`src/rtl/mem_arbiter_pkg.sv`:
```
// Shared types and default parameters for the multi-core data-RAM arbiter.
package mem_arbiter_pkg;

  typedef enum logic {
    ARB_IDLE  = 1'b0,
    ARB_GRANT = 1'b1
  } arb_state_e;

  localparam int MEMARB_NCORES_DEF  = 2;
  localparam int MEMARB_AW_DEF      = 8;
  localparam int MEMARB_DW_DEF      = 8;
  localparam int MEMARB_TIMEOUT_DEF = 16;

endpackage

```
`src/rtl/mem_arbiter_if.sv`:
```
// Core-side request/response bundle plus the single-port DRAM side.
// Core i owns bit i of the vectors and slice [i*W +: W] of the buses.
interface mem_arbiter_if #(
  parameter int NCORES = 2,
  parameter int AW     = 8,
  parameter int DW     = 8
) ();

  logic [NCORES-1:0]    rden;
  logic [NCORES-1:0]    wren;
  logic [NCORES*AW-1:0] Address;
  logic [NCORES*DW-1:0] Din;
  logic [DW-1:0]        RAMq;
  logic [NCORES-1:0]    acq;
  logic [NCORES*DW-1:0] Dq;
  logic [NCORES-1:0]    Dvalid;
  logic [AW-1:0]        RAMAddress;
  logic [DW-1:0]        RAMDin;
  logic                 RAMwren;

  modport slave (
    input  rden, wren, Address, Din, RAMq,
    output acq, Dq, Dvalid, RAMAddress, RAMDin, RAMwren
  );

  modport master (
    output rden, wren, Address, Din, RAMq,
    input  acq, Dq, Dvalid, RAMAddress, RAMDin, RAMwren
  );

endinterface

```
`src/rtl/mem_arbiter_rr_pick.sv`:
```
// Combinational round-robin picker: first requester after 'last', wrapping.
module rr_pick #(
  parameter int NCORES = 2,
  parameter int IW     = 1
) (
  input  logic [NCORES-1:0] req_i,
  input  logic [IW-1:0]     last_i,
  output logic [NCORES-1:0] gnt_o,
  output logic [IW-1:0]     idx_o,
  output logic              any_o
);

  // Walk priorities from lowest to highest so the nearest requester after
  // 'last' is the final one written.
  always_comb begin
    gnt_o = '0;
    idx_o = '0;
    any_o = 1'b0;
    for (int k = NCORES; k >= 1; k--) begin
      for (int j = 0; j < NCORES; j++) begin
        if (req_i[j] && (j == (int'(last_i) + k) % NCORES)) begin
          gnt_o    = '0;
          gnt_o[j] = 1'b1;
          idx_o    = IW'(j);
          any_o    = 1'b1;
        end
      end
    end
  end

endmodule

```
`src/rtl/mem_arbiter.sv`:
```
// Single-port DRAM arbiter for NCORES cores with registered read return.
// Optional forced release after TIMEOUT grant cycles: MEMARB_TIMEOUT_EN.
module mem_arbiter
  import mem_arbiter_pkg::*;
#(
  parameter int NCORES  = MEMARB_NCORES_DEF,
  parameter int AW      = MEMARB_AW_DEF,
  parameter int DW      = MEMARB_DW_DEF,
  parameter int TIMEOUT = MEMARB_TIMEOUT_DEF
) (
  input  logic          clk,
  input  logic          rst,
  mem_arbiter_if.slave  bus
);

  localparam int IW = (NCORES > 2) ? 2 : 1;

  arb_state_e          state_q, state_d;
  logic [IW-1:0]       owner_q, owner_d;
  logic [IW-1:0]       last_q, last_d;
  logic [NCORES-1:0]   acq_q, acq_d;
  logic                cap_vld_q, cap_vld_d;
  logic [IW-1:0]       cap_own_q, cap_own_d;
  logic [NCORES*DW-1:0] dq_q;
  logic [NCORES-1:0]   dvalid_q;

  logic [NCORES-1:0]   req;
  logic [NCORES-1:0]   pick_gnt;
  logic [IW-1:0]       pick_idx;
  logic                pick_any;
  logic                own_rd, own_wr;
  logic [AW-1:0]       own_addr;
  logic [DW-1:0]       own_din;
  logic                release_now;

`ifdef MEMARB_TIMEOUT_EN
  localparam int CW = $clog2(TIMEOUT + 1);
  logic [CW-1:0]       cnt_q, cnt_d;
  logic                other_req;
`endif

  assign req = bus.rden | bus.wren;

  rr_pick #(.NCORES(NCORES), .IW(IW)) u_pick (
    .req_i  (req),
    .last_i (last_q),
    .gnt_o  (pick_gnt),
    .idx_o  (pick_idx),
    .any_o  (pick_any)
  );

  always_comb begin
    own_rd   = 1'b0;
    own_wr   = 1'b0;
    own_addr = bus.Address[AW-1:0];
    own_din  = bus.Din[DW-1:0];
`ifdef MEMARB_TIMEOUT_EN
    other_req = 1'b0;
`endif
    for (int i = 0; i < NCORES; i++) begin
      if (owner_q == IW'(i)) begin
        own_rd   = bus.rden[i];
        own_wr   = bus.wren[i];
        own_addr = bus.Address[i*AW +: AW];
        own_din  = bus.Din[i*DW +: DW];
      end
`ifdef MEMARB_TIMEOUT_EN
      else begin
        other_req = other_req | req[i];
      end
`endif
    end
  end

  always_comb begin
    state_d     = state_q;
    owner_d     = owner_q;
    last_d      = last_q;
    acq_d       = acq_q;
    cap_vld_d   = 1'b0;
    cap_own_d   = owner_q;
    release_now = 1'b0;
`ifdef MEMARB_TIMEOUT_EN
    cnt_d       = cnt_q;
`endif
    case (state_q)
      ARB_IDLE: begin
        if (pick_any) begin
          state_d = ARB_GRANT;
          owner_d = pick_idx;
          acq_d   = pick_gnt;
`ifdef MEMARB_TIMEOUT_EN
          cnt_d   = '0;
`endif
        end
      end
      ARB_GRANT: begin
        // A simultaneous write takes the cycle, so nothing is captured.
        cap_vld_d = own_rd & ~own_wr;
        if (!(own_rd | own_wr)) begin
          release_now = 1'b1;
        end
`ifdef MEMARB_TIMEOUT_EN
        else if (cnt_q == CW'(TIMEOUT - 1)) begin
          release_now = other_req;
        end else begin
          cnt_d = cnt_q + 1'b1;
        end
`endif
        if (release_now) begin
          state_d = ARB_IDLE;
          acq_d   = '0;
          last_d  = owner_q;
        end
      end
      default: state_d = ARB_IDLE;
    endcase
  end

  always_ff @(posedge clk) begin
    if (rst) begin
      state_q   <= ARB_IDLE;
      owner_q   <= '0;
      last_q    <= IW'(NCORES - 1);
      acq_q     <= '0;
      cap_vld_q <= 1'b0;
      cap_own_q <= '0;
      dq_q      <= '0;
      dvalid_q  <= '0;
`ifdef MEMARB_TIMEOUT_EN
      cnt_q     <= '0;
`endif
    end else begin
      state_q   <= state_d;
      owner_q   <= owner_d;
      last_q    <= last_d;
      acq_q     <= acq_d;
      cap_vld_q <= cap_vld_d;
      cap_own_q <= cap_own_d;
      dvalid_q  <= '0;
      for (int i = 0; i < NCORES; i++) begin
        if (cap_vld_q && (cap_own_q == IW'(i))) begin
          dq_q[i*DW +: DW] <= bus.RAMq;
          dvalid_q[i]      <= 1'b1;
        end
      end
`ifdef MEMARB_TIMEOUT_EN
      cnt_q     <= cnt_d;
`endif
    end
  end

  assign bus.acq        = acq_q;
  assign bus.Dq         = dq_q;
  assign bus.Dvalid     = dvalid_q;
  assign bus.RAMAddress = (state_q == ARB_GRANT) ? own_addr : bus.Address[AW-1:0];
  assign bus.RAMDin     = (state_q == ARB_GRANT) ? own_din  : bus.Din[DW-1:0];
  assign bus.RAMwren    = (|(acq_q & bus.wren)) & ~rst;

endmodule

```
`src/flat_wrapper.sv`:
```
// flat-port wrapper written by rule: the top's interface ports become plain ports
module mem_arbiter_flat import mem_arbiter_pkg::*;
#(
  parameter int NCORES  = MEMARB_NCORES_DEF,
  parameter int AW      = MEMARB_AW_DEF,
  parameter int DW      = MEMARB_DW_DEF,
  parameter int TIMEOUT = MEMARB_TIMEOUT_DEF
)
  (clk, rst, bus_rden, bus_wren, bus_Address, bus_Din, bus_RAMq, bus_acq, bus_Dq, bus_Dvalid, bus_RAMAddress, bus_RAMDin, bus_RAMwren);
  mem_arbiter_if #(.NCORES(NCORES), .AW(AW), .DW(DW)) bus_i ();
  input  logic clk;
  input  logic rst;
  input wire logic [$bits(bus_i.rden)-1:0] bus_rden;
  input wire logic [$bits(bus_i.wren)-1:0] bus_wren;
  input wire logic [$bits(bus_i.Address)-1:0] bus_Address;
  input wire logic [$bits(bus_i.Din)-1:0] bus_Din;
  input wire logic [$bits(bus_i.RAMq)-1:0] bus_RAMq;
  output wire logic [$bits(bus_i.acq)-1:0] bus_acq;
  output wire logic [$bits(bus_i.Dq)-1:0] bus_Dq;
  output wire logic [$bits(bus_i.Dvalid)-1:0] bus_Dvalid;
  output wire logic [$bits(bus_i.RAMAddress)-1:0] bus_RAMAddress;
  output wire logic [$bits(bus_i.RAMDin)-1:0] bus_RAMDin;
  output wire logic [$bits(bus_i.RAMwren)-1:0] bus_RAMwren;
  assign bus_i.rden = bus_rden;
  assign bus_i.wren = bus_wren;
  assign bus_i.Address = bus_Address;
  assign bus_i.Din = bus_Din;
  assign bus_i.RAMq = bus_RAMq;
  assign bus_acq = bus_i.acq;
  assign bus_Dq = bus_i.Dq;
  assign bus_Dvalid = bus_i.Dvalid;
  assign bus_RAMAddress = bus_i.RAMAddress;
  assign bus_RAMDin = bus_i.RAMDin;
  assign bus_RAMwren = bus_i.RAMwren;
  mem_arbiter #(.NCORES(NCORES), .AW(AW), .DW(DW), .TIMEOUT(TIMEOUT)) u_core (.clk(clk), .rst(rst), .bus(bus_i));
endmodule
```
`config.mk`:
```
export PLATFORM = ihp-sg13g2
export DESIGN_NAME = mem_arbiter_flat
export DESIGN_NICKNAME = d
export VERILOG_FILES = /design/src/rtl/mem_arbiter_pkg.sv /design/src/rtl/mem_arbiter_if.sv /design/src/rtl/mem_arbiter_rr_pick.sv /design/src/rtl/mem_arbiter.sv /design/src/flat_wrapper.sv
export SDC_FILE = /design/constraint.sdc
export NUM_CORES = 1
export LEC_CHECK = 0
export BUFFER_PORTS_ARGS = -buffer_cell sg13g2_buf_4
export CORE_UTILIZATION = 46
export DETAILED_ROUTE_END_ITERATION = 16
export GPL_TIMING_DRIVEN = 0
export PLACE_DENSITY = 0.92
export SLEW_MARGIN = 25
export SYNTH_ARGS = -nofsm -noshare
export SYNTH_HDL_FRONTEND = slang
export SYNTH_SLANG_ARGS = --single-unit
```
`constraint.sdc`:
```
create_clock -name clk -period 1.1 [get_ports clk]
set_input_delay 0.055 -clock clk [delete_from_list [all_inputs] [get_ports clk]]
set_output_delay 0.055 -clock clk [all_outputs]
set_load 0.05 [all_outputs]
```
`ihp-sg13g2_excerpts/config.mk`:
```
# Excerpt of ihp-sg13g2/config.mk
# The design's config.mk overrides what is set with ?=.
export DONT_USE_CELLS += \
sg13g2_lgcp_1 \
sg13g2_sighold \
sg13g2_slgcp_1 \
sg13g2_dfrbp_2
export CORE_MARGIN ?= 17.5
export PLACE_DENSITY ?= 0.65
export MIN_ROUTING_LAYER    ?= Metal2
export MAX_ROUTING_LAYER    ?= Metal5
```
`ihp-sg13g2_excerpts/tech.lef`:
```
# Excerpt of ihp-sg13g2/lef/sg13g2_tech.lef
LAYER Metal2
  TYPE ROUTING ;
  DIRECTION VERTICAL ;
  PITCH 0.48 ;
  WIDTH 0.20 ;
END Metal2
LAYER Metal3
  TYPE ROUTING ;
  DIRECTION HORIZONTAL ;
  PITCH 0.42 ;
  WIDTH 0.20 ;
END Metal3
LAYER Metal4
  TYPE ROUTING ;
  DIRECTION VERTICAL ;
  PITCH 0.48 ;
  WIDTH 0.20 ;
END Metal4
LAYER Metal5
  TYPE ROUTING ;
  DIRECTION HORIZONTAL ;
  PITCH 0.42 ;
  WIDTH 0.20 ;
END Metal5
# Excerpt of ihp-sg13g2/lef/sg13g2_stdcell.lef
SITE CoreSite
  CLASS CORE ;
  SIZE 0.48 BY 3.78 ;
END CoreSite
```
`ihp-sg13g2_excerpts/setRC.tcl`:
```
# Excerpt of ihp-sg13g2/setRC.tcl
# Resistance in kohm and capacitance in pF, per um of wire. Final timing uses extracted values instead.
set_layer_rc -layer Metal2 -resistance 2.53519E-03 -capacitance 1.69121E-04
set_layer_rc -layer Metal3 -resistance 1.54329E-03 -capacitance 1.82832E-04
set_layer_rc -layer Metal4 -resistance 6.31424E-04 -capacitance 1.66454E-04
set_layer_rc -layer Metal5 -resistance 6.84051E-04 -capacitance 8.57431E-05
set_wire_rc -signal -resistance 2.07259E-03 -capacitance 1.73072E-04
set_wire_rc -clock -resistance 2.48603E-03 -capacitance 1.44812E-04
```
`ihp-sg13g2_excerpts/cells.lib`:
```
/* An excerpt, not the whole library; the values are those that the flow read. It holds, for a
   selection of cell families, the type with the most instances after synthesis. It also covers part
   of the worst setup path after synthesis. Delay tables are given for some arcs of that path, cut
   to the rows and columns near its slews and loads. Where several tables fit an arc's edges, the
   slowest sets its delay; tables that set no delay on this path are left out. Everything else is
   left out. */
/* ihp-sg13g2/lib/sg13g2_stdcell_typ_1p20V_25C.lib */
library (sg13g2_stdcell_typ_1p20V_25C) {
  delay_model : table_lookup;
  capacitive_load_unit (1,pf);
  leakage_power_unit : "1pW";
  time_unit : "1ns";
  voltage_unit : "1V";
  nom_temperature : 25;
  nom_voltage : 1.2;
  operating_conditions (sg13g2_stdcell_typ_1p20V_25C) {
    process : 1;
    temperature : 25;
    voltage : 1.2;
  }
  lu_table_template (TIMING_DELAY_7x7ds1) {
    variable_1 : input_net_transition;
    variable_2 : total_output_net_capacitance;
  }
  cell (sg13g2_a21oi_1) {
    area : 9.072;
    cell_leakage_power : 114.477;
    pin (Y) {
      direction : "output";
      function : "!((A1*A2)+B1)";
    }
    pin (A1) {
      direction : "input";
      capacitance : 0.00301392;
    }
    pin (A2) {
      direction : "input";
      capacitance : 0.00304949;
    }
    pin (B1) {
      direction : "input";
      capacitance : 0.00287829;
    }
  }
  cell (sg13g2_and2_2) {
    area : 10.8864;
    pin (X) {
      direction : "output";
      function : "(A*B)";
      timing () {
        related_pin : "A";
        timing_sense : positive_unate;
        timing_type : combinational;
        cell_rise (TIMING_DELAY_7x7ds1) {
          index_1 ("0.0186, 0.0966");
          index_2 ("0.001, 0.0468, 0.078");
          values ( \
            "0.0820807, 0.159907, 0.203916", \
            "0.118442, 0.19711, 0.241118" \
          );
        }
      }
    }
    pin (A) {
      direction : "input";
      capacitance : 0.00253864;
    }
    pin (B) {
      direction : "input";
      capacitance : 0.00255322;
    }
  }
  cell (sg13g2_buf_8) {
    area : 23.5872;
    pin (X) {
      direction : "output";
      function : "A";
      timing () {
        related_pin : "A";
        timing_sense : positive_unate;
        timing_type : combinational;
        cell_rise (TIMING_DELAY_7x7ds1) {
          index_1 ("0.0186, 0.0966, 0.174");
          index_2 ("0.001, 0.1872");
          values ( \
            "0.0558704, 0.128711", \
            "0.0936785, 0.167695", \
            "0.118276, 0.194256" \
          );
        }
      }
    }
    pin (A) {
      direction : "input";
      capacitance : 0.00856578;
    }
  }
  cell (sg13g2_dfrbpq_1) {
    area : 48.9888;
    cell_leakage_power : 510.516;
    pin (Q) {
      direction : "output";
      function : "IQ";
      timing () {
        related_pin : "CLK";
        timing_sense : non_unate;
        timing_type : rising_edge;
        cell_rise (TIMING_DELAY_7x7ds1) {
          index_1 ("0.0186, 0.0966");
          index_2 ("0.001, 0.0234");
          values ( \
            "0.156312, 0.221556", \
            "0.193883, 0.259702" \
          );
        }
      }
    }
    pin (CLK) {
      direction : "input";
      capacitance : 0.00276968;
    }
    pin (D) {
      direction : "input";
      capacitance : 0.00141962;
    }
    pin (RESET_B) {
      direction : "input";
      capacitance : 0.00508666;
    }
    ff (IQ,IQN) {
      clear : "RESET_B'";
      clocked_on : "CLK";
      next_state : "D";
    }
  }
  cell (sg13g2_mux2_1) {
    area : 18.144;
    pin (X) {
      direction : "output";
      function : "(!S*A0)+(S*A1)";
      timing () {
        related_pin : "S";
        timing_sense : negative_unate;
        timing_type : combinational;
        when : "(A0 * !A1)";
        cell_fall (TIMING_DELAY_7x7ds1) {
          index_1 ("0.0186, 0.0966, 0.174");
          index_2 ("0.0234, 0.039, 0.0648, 0.108");
          values ( \
            "0.204684, 0.240811, 0.299048, 0.395457", \
            "0.237997, 0.274246, 0.332492, 0.428918", \
            "0.259153, 0.295551, 0.353757, 0.450214" \
          );
        }
      }
    }
    pin (A0) {
      direction : "input";
      capacitance : 0.00278055;
    }
    pin (A1) {
      direction : "input";
      capacitance : 0.00288461;
    }
    pin (S) {
      direction : "input";
      capacitance : 0.00505031;
    }
  }
  cell (sg13g2_nand2_1) {
    area : 7.2576;
    cell_leakage_power : 81.2456;
    pin (Y) {
      direction : "output";
      function : "!(A*B)";
    }
    pin (A) {
      direction : "input";
      capacitance : 0.00288593;
    }
    pin (B) {
      direction : "input";
      capacitance : 0.00297812;
    }
  }
}
```
### Yosys cells after proc, flatten, opt, wreduce, memory -nomap -nowiden

Cells that the tools add are included.

* bits in registers: 25
* latch bits: 0
* memory bits (writable): 0
* memory bits (read-only): 0
* bits of input ports: 46
* output and inout bits: 37
* logic and storage cells: 66
* memories kept: 0

* add/sub/neg operators: 2
* multiply operators: 0
* divide/modulo/power cells: 0
* $lt $le $gt $ge: 0
* equality and inequality tests: 4
* shifts and indexed selects: 0
* mux-type cells: 27
* bitwise logic cells: 11
* reduce and logical (&&, ||, !) cells: 13

Operator list (number)
* $logic_not 32->1: 2
* $mux 8: 4
* $mux 1: 16
* $mux 2: 5
* $logic_and 1x1->1: 6
* $reduce_and 2->1: 3
* $eq 2x2->1 const A: 2
* $not 1->1: 4
* $pmux 2 s2: 1
* $reduce_or 2->1: 2
* $add 1x1->1 const B: 2
* $and 1x1->1: 2
* $and 1x1->1 const A: 2
* $and 2x2->2: 1
* $ne 2x1->1 const B: 1
* $ne 2x2->1 const B: 1
* $or 2x2->2: 1
* $pmux 1 s2: 1
* $or 1x1->1: 1

### Depth between registers and ports, before layout

* depth in word-level cells: 10
* mapped depth: 6
* mapped depth without buffers: 4

### By module

From an unflattened synthesis, not the netlist that was laid out.

* cells, all modules: 140
* area total of the unflattened synthesis: 2382.2 µm²

By module, submodules not included
* mem_arbiter: times used 1, cells an instance 134, area each 2333.2 µm²
* rr_pick: times used 1, cells an instance 6, area each 49.0 µm²

### Worst setup path before layout

No wires, ideal clock.

* path kind: reg-to-output
* start point: reg u_core.owner_q, in the netlist u_core.cap_own_d
* end point: out bus_RAMAddress[0]
* data arrival time: 0.789 ns
* slack: 0.256 ns
* cell stages (with the launch flop): 6
* path buffers: 3
* cells stage by stage: dfrbpq_1 > buf_8 > and2_2 > buf_8 > buf_8 > mux2_1

* word-level cells in the longest chain between the ends: 2

RTL lines
* start: declaration: RTL line mem_arbiter.sv:19 `logic [IW-1:0] owner_q, owner_d;`
* start signal: assignment: RTL line mem_arbiter.sv:135 `owner_q <= owner_d;`
* $mux 8: RTL line mem_arbiter.sv:61 `if (owner_q == IW'(i)) begin`
* $mux 8: RTL line mem_arbiter.sv:156 `assign bus.RAMAddress = (state_q == ARB_GRANT) ? own_addr : bus.Address[AW-1:0];`
* end: declaration: RTL line flat_wrapper.sv:21 `output wire logic [$bits(bus_i.RAMAddress)-1:0] bus_RAMAddress;`

Every way passes these cells.

### Worst setup path in the final report

* start point: reg u_core.state_q
* end point: out bus_RAMAddress[1]

* word-level cells in the longest chain between the ends: 1

RTL lines
* start: declaration: RTL line mem_arbiter.sv:18 `arb_state_e state_q, state_d;`
* start signal: assignment: RTL line mem_arbiter.sv:134 `state_q <= state_d;`
* $mux 8: RTL line mem_arbiter.sv:156

Every way passes these cells.

### Cells and area after synthesis, for the excerpt's cell types

Instances and area
* nand2_1: number 35, area of all instances 254.0 µm²
* dfrbpq_1: number 25, area of all instances 1224.7 µm²
* a21oi_1: number 19, area of all instances 172.4 µm²
* mux2_1: number 10, area of all instances 181.4 µm²
* buf_8: number 3, area of all instances 70.8 µm²
* and2_2: number 1, area of all instances 10.9 µm²
* types not in the excerpt (19): number 44, area of all instances 486.2 µm²
* total: number 137, area of all instances 2400.4 µm²

### Worst setup path after synthesis, arc by arc

No wires, ideal clock.

* path kind: reg-to-output
* launch clock arrival: 0.0000 ns

Arcs
* dfrbpq_1: timing arc CLK -> Q, edge in and out rise -> rise, slew at the input 0.0000 ns, load 0.0087 pF, arc delay 0.1698 ns, arrival at the output 0.1698 ns
* buf_8: timing arc A -> X, edge in and out rise -> rise, slew at the input 0.0467 ns, load 0.0283 pF, arc delay 0.0803 ns, arrival at the output 0.2500 ns
* and2_2: timing arc A -> X, edge in and out rise -> rise, slew at the input 0.0288 ns, load 0.0087 pF, arc delay 0.0999 ns, arrival at the output 0.3500 ns
* buf_8: timing arc A -> X, edge in and out rise -> rise, slew at the input 0.0374 ns, load 0.0423 pF, arc delay 0.0812 ns, arrival at the output 0.4312 ns
* buf_8: timing arc A -> X, edge in and out rise -> rise, slew at the input 0.0351 ns, load 0.0510 pF, arc delay 0.0835 ns, arrival at the output 0.5146 ns
* mux2_1: timing arc S -> X, edge in and out rise -> fall, slew at the input 0.0392 ns, load 0.0500 pF, arc delay 0.2744 ns, arrival at the output 0.7891 ns

* data arrival time: 0.7891 ns
* required time: 1.0450 ns
* slack: 0.2559 ns

==> summary.txt <==
Logic synthesis
  – Synth cell types: 25
  – Largest cells by area after synthesis: dfrbpq_1 (51%), nand2_1 (11%), mux2_1 (7.6%)
  – Yosys reg bits: 25
  – Post-synthesis area per instance: 17.5 um^2
  – Top cells by count, synth: nand2_1 (35), dfrbpq_1 (25), a21oi_1 (19)
  – Synth warn: 1
  – Yosys top cell by area: dfrbpq_1
  – Register area share after synthesis: 0.510
  – Synth top area share: 0.510
  – Most common cell in the synthesized netlist: nand2_1
  – Mapped Area: 2400 um^2
  – Post-Synthesis Cells: between 100 and 150
  – Main synth FF type: dfrbpq_1

Job
  – Number of max-cap violations: 0

GRT
  – Total GRT Usage: 0.0780
  – Overflow after GRT: 0
  – Largest net degree at the start of global routing: 9
  – First-pass GRT wire length: 9500 um
  – Initial antenna violation count: 0
  – Vias in the first global route: 1296

Hold path
  – Worst hold path type: in2reg

Cells and area
  – Fill count: 209
  – FF/Latch Area: approximately 1200 um^2
  – Antenna diodes: 0
  – Non-filler cells, final: 258
  – Share of cells above drive strength 1: 0.399
  – Area Overhead vs Synth: 64.7%
  – Final #Nets: between 300 and 400
  – Area of the multi-input gates: 1050 um^2
  – Final Core Density: 0.812

STA
  – Max Fclk: 985 MHz
  – Final Max Slew Viols: 0
  – Setup TNS Final: 0 ns
  – Crit path time final: 1.01 ns
  – Clk_skew: 0.00232 ns
  – Final WS setup: 0.0852 ns
  – Fin. Hold Viols: 0
  – Fin crit share: 0.923
  – Relative slew slack: 0.916
  – Pins over their fanout limit: 0
  – Measured slew at the worst slew-check pin: between 0.2 and 0.25 ns
  – Worst Hold Slack: 0.0365 ns
  – RSZ-0062 raised after global routing: no
  – # setup viols final: 0

Floorplan
  – Die ar.: 11500 um^2
  – Initial Utilization: 0.493
  – Height of the die: approximately 110 um
  – Row cnt: 18
  – Core Area: approximately 4900 um^2
  – Tap cells: 0
  – I/O Pins: 83
  – Die X-Extent: 107 um

Setup path
  – CP max FO: 8
  – CP required: 1.04 ns
  – Kind of critical path: reg2out
  – Critical Path End Type: output port
  – CP startpoint kind: flop
  – Worst Path Arrival: 0.96 ns

Drt
  – Routed len/inst: roughly 24 um
  – Via count: approximately 1300
  – DR iter-0 viols: 66
  – DRC: 0
  – Post-route ant nets: 0
  – First-pass detailed-route iteration total: 4
  – Vias per cell: around 4.9
  – Final wirelength: 6240 um

Clock network
  – CTS tree: built
  – Total CTS buffers: 5
  – CTS clk-pin slew, worst paths: 0.05 ns
  – Root buf cell: buf_4
  – H-tree levels: 2
  – Clk Latency, worst-skew pair: 0.19 ns
  – Clock buffer depth: 2
  – Clk sinks: 25
  – Cts hold-fix bufs: 0

Power
  – VDD IR max: 11.4 mV
  – PwrDens: 507 nW/um^2
  – Pleak: between 90 and 100 nW

Placement
  – Final GP Congestion: 0.484
  – Place WS: -0.209 ns
  – Post-DP HPWL: 5290 um
  – Placed insts: 248
  – Number of buffers added on ports: 81

Status
  – Status: finished clean
worst paths after layout:
check                                      start                 to  slack (ns)  cells after the start
worst min-delay path                 bus_RAMq[6]  u_core.bus.Dq[14]        0.04                      3
worst max register to register  u_core.cap_own_d      u_core.last_q        0.18                      5
worst min register to register  u_core.bus.Dq[2]   u_core.bus.Dq[2]        0.30                      2
worst max-delay path              u_core.state_q  bus_RAMAddress[1]        0.09                      5
routing by layer:
| metal | track usage | vias up | routed length [um] |
|---|---|---|---|
| Metal1 | - | 703 | - |
| Metal2 | 0.239 | 540 | 4110 |
| Metal3 | 0.0915 | 19 | 2010 |
| Metal4 | 0 | 0 | 125 |
| Metal5 | 0 | - | 0 |
report_power, final:
group | switching [mW] | internal [mW]
Combinational | 0.187 | 0.190
Sequential | 0.0104 | 1.25
Clock | 0.193 | 0.176
Total | 0.390 | 1.62
registers in the layout, summed over array words and instances, names as in the netlist:
name               cells
u_core.cap_own_q       1
u_core.last_q          1
u_core.cap_own_d       1
u_core.bus.Dq         16
u_core.bus.acq         2
u_core.bus.Dvalid      2
u_core.cap_vld_q       1
u_core.state_q         1
worst max-delay path, cell delays in order, from the launching register on:
cell,delay [ns]
dfrbpq_2,0.20
and2_2,0.13
buf_16,0.08
buf_16,0.07
mux2_1,0.18
buf_8,0.10
layout make-up:
cell class,count,area share
inverters,3,0.00413
clock buffers,5,0.0184
multi-input cells,101,0.266
clock inverters,3,0.00413
flip-flops and latches,25,0.311
plain buffers,5,0.0188
repair buffers,91,0.332
tie cells,25,0.0459
cell families (layout without fill, tap and decap cells):
logic type | count (synthesis) | count (layout) | share of synthesized area
flops | 25 | 25 | 0.510
mux | 17 | 17 | 0.134
buf+inv | 10 | 107 | 0.0484
other cells | 1 | 25 | 0.00302
compound gates | 28 | 28 | 0.117
simple gates | 56 | 56 | 0.187
cells in the final DEF, fill, tap and decap left out, types with 5 or more instances in the layout:
master | synthesis | layout
nor2_1 | 5 | 5
buf_1 | 4 | 12
buf_4 | 0 | 85
a21oi_1 | 19 | 19
nand2_1 | 35 | 35
tiehi | 1 | 25
dfrbpq_1 | 25 | 23
mux2_1 | 10 | 10
inv_1 | 3 | 6
mux2_2 | 7 | 7
metrics by stage:
stage | total power, mW | cell area (um^2)
floorplan | 1.46 | 2570
global placement | 1.63 | 3750
detailed placement | 1.64 | 3790
CTS | 2.02 | 4000
global route | 2.07 | 3950
finish | 2.01 | 3950
repair_timing:
| action | 4_1_cts | 5_1_grt |
|---|---|---|
| gates resized for setup | 12 | 1 |
| setup endpoints to repair | 17 | 16 |
| endpoints found under the hold margin | 0 | 0 |
| setup buffers | 5 | 0 |
| pin swaps | 0 | 1 |
(Power assumes the default switching activity.)
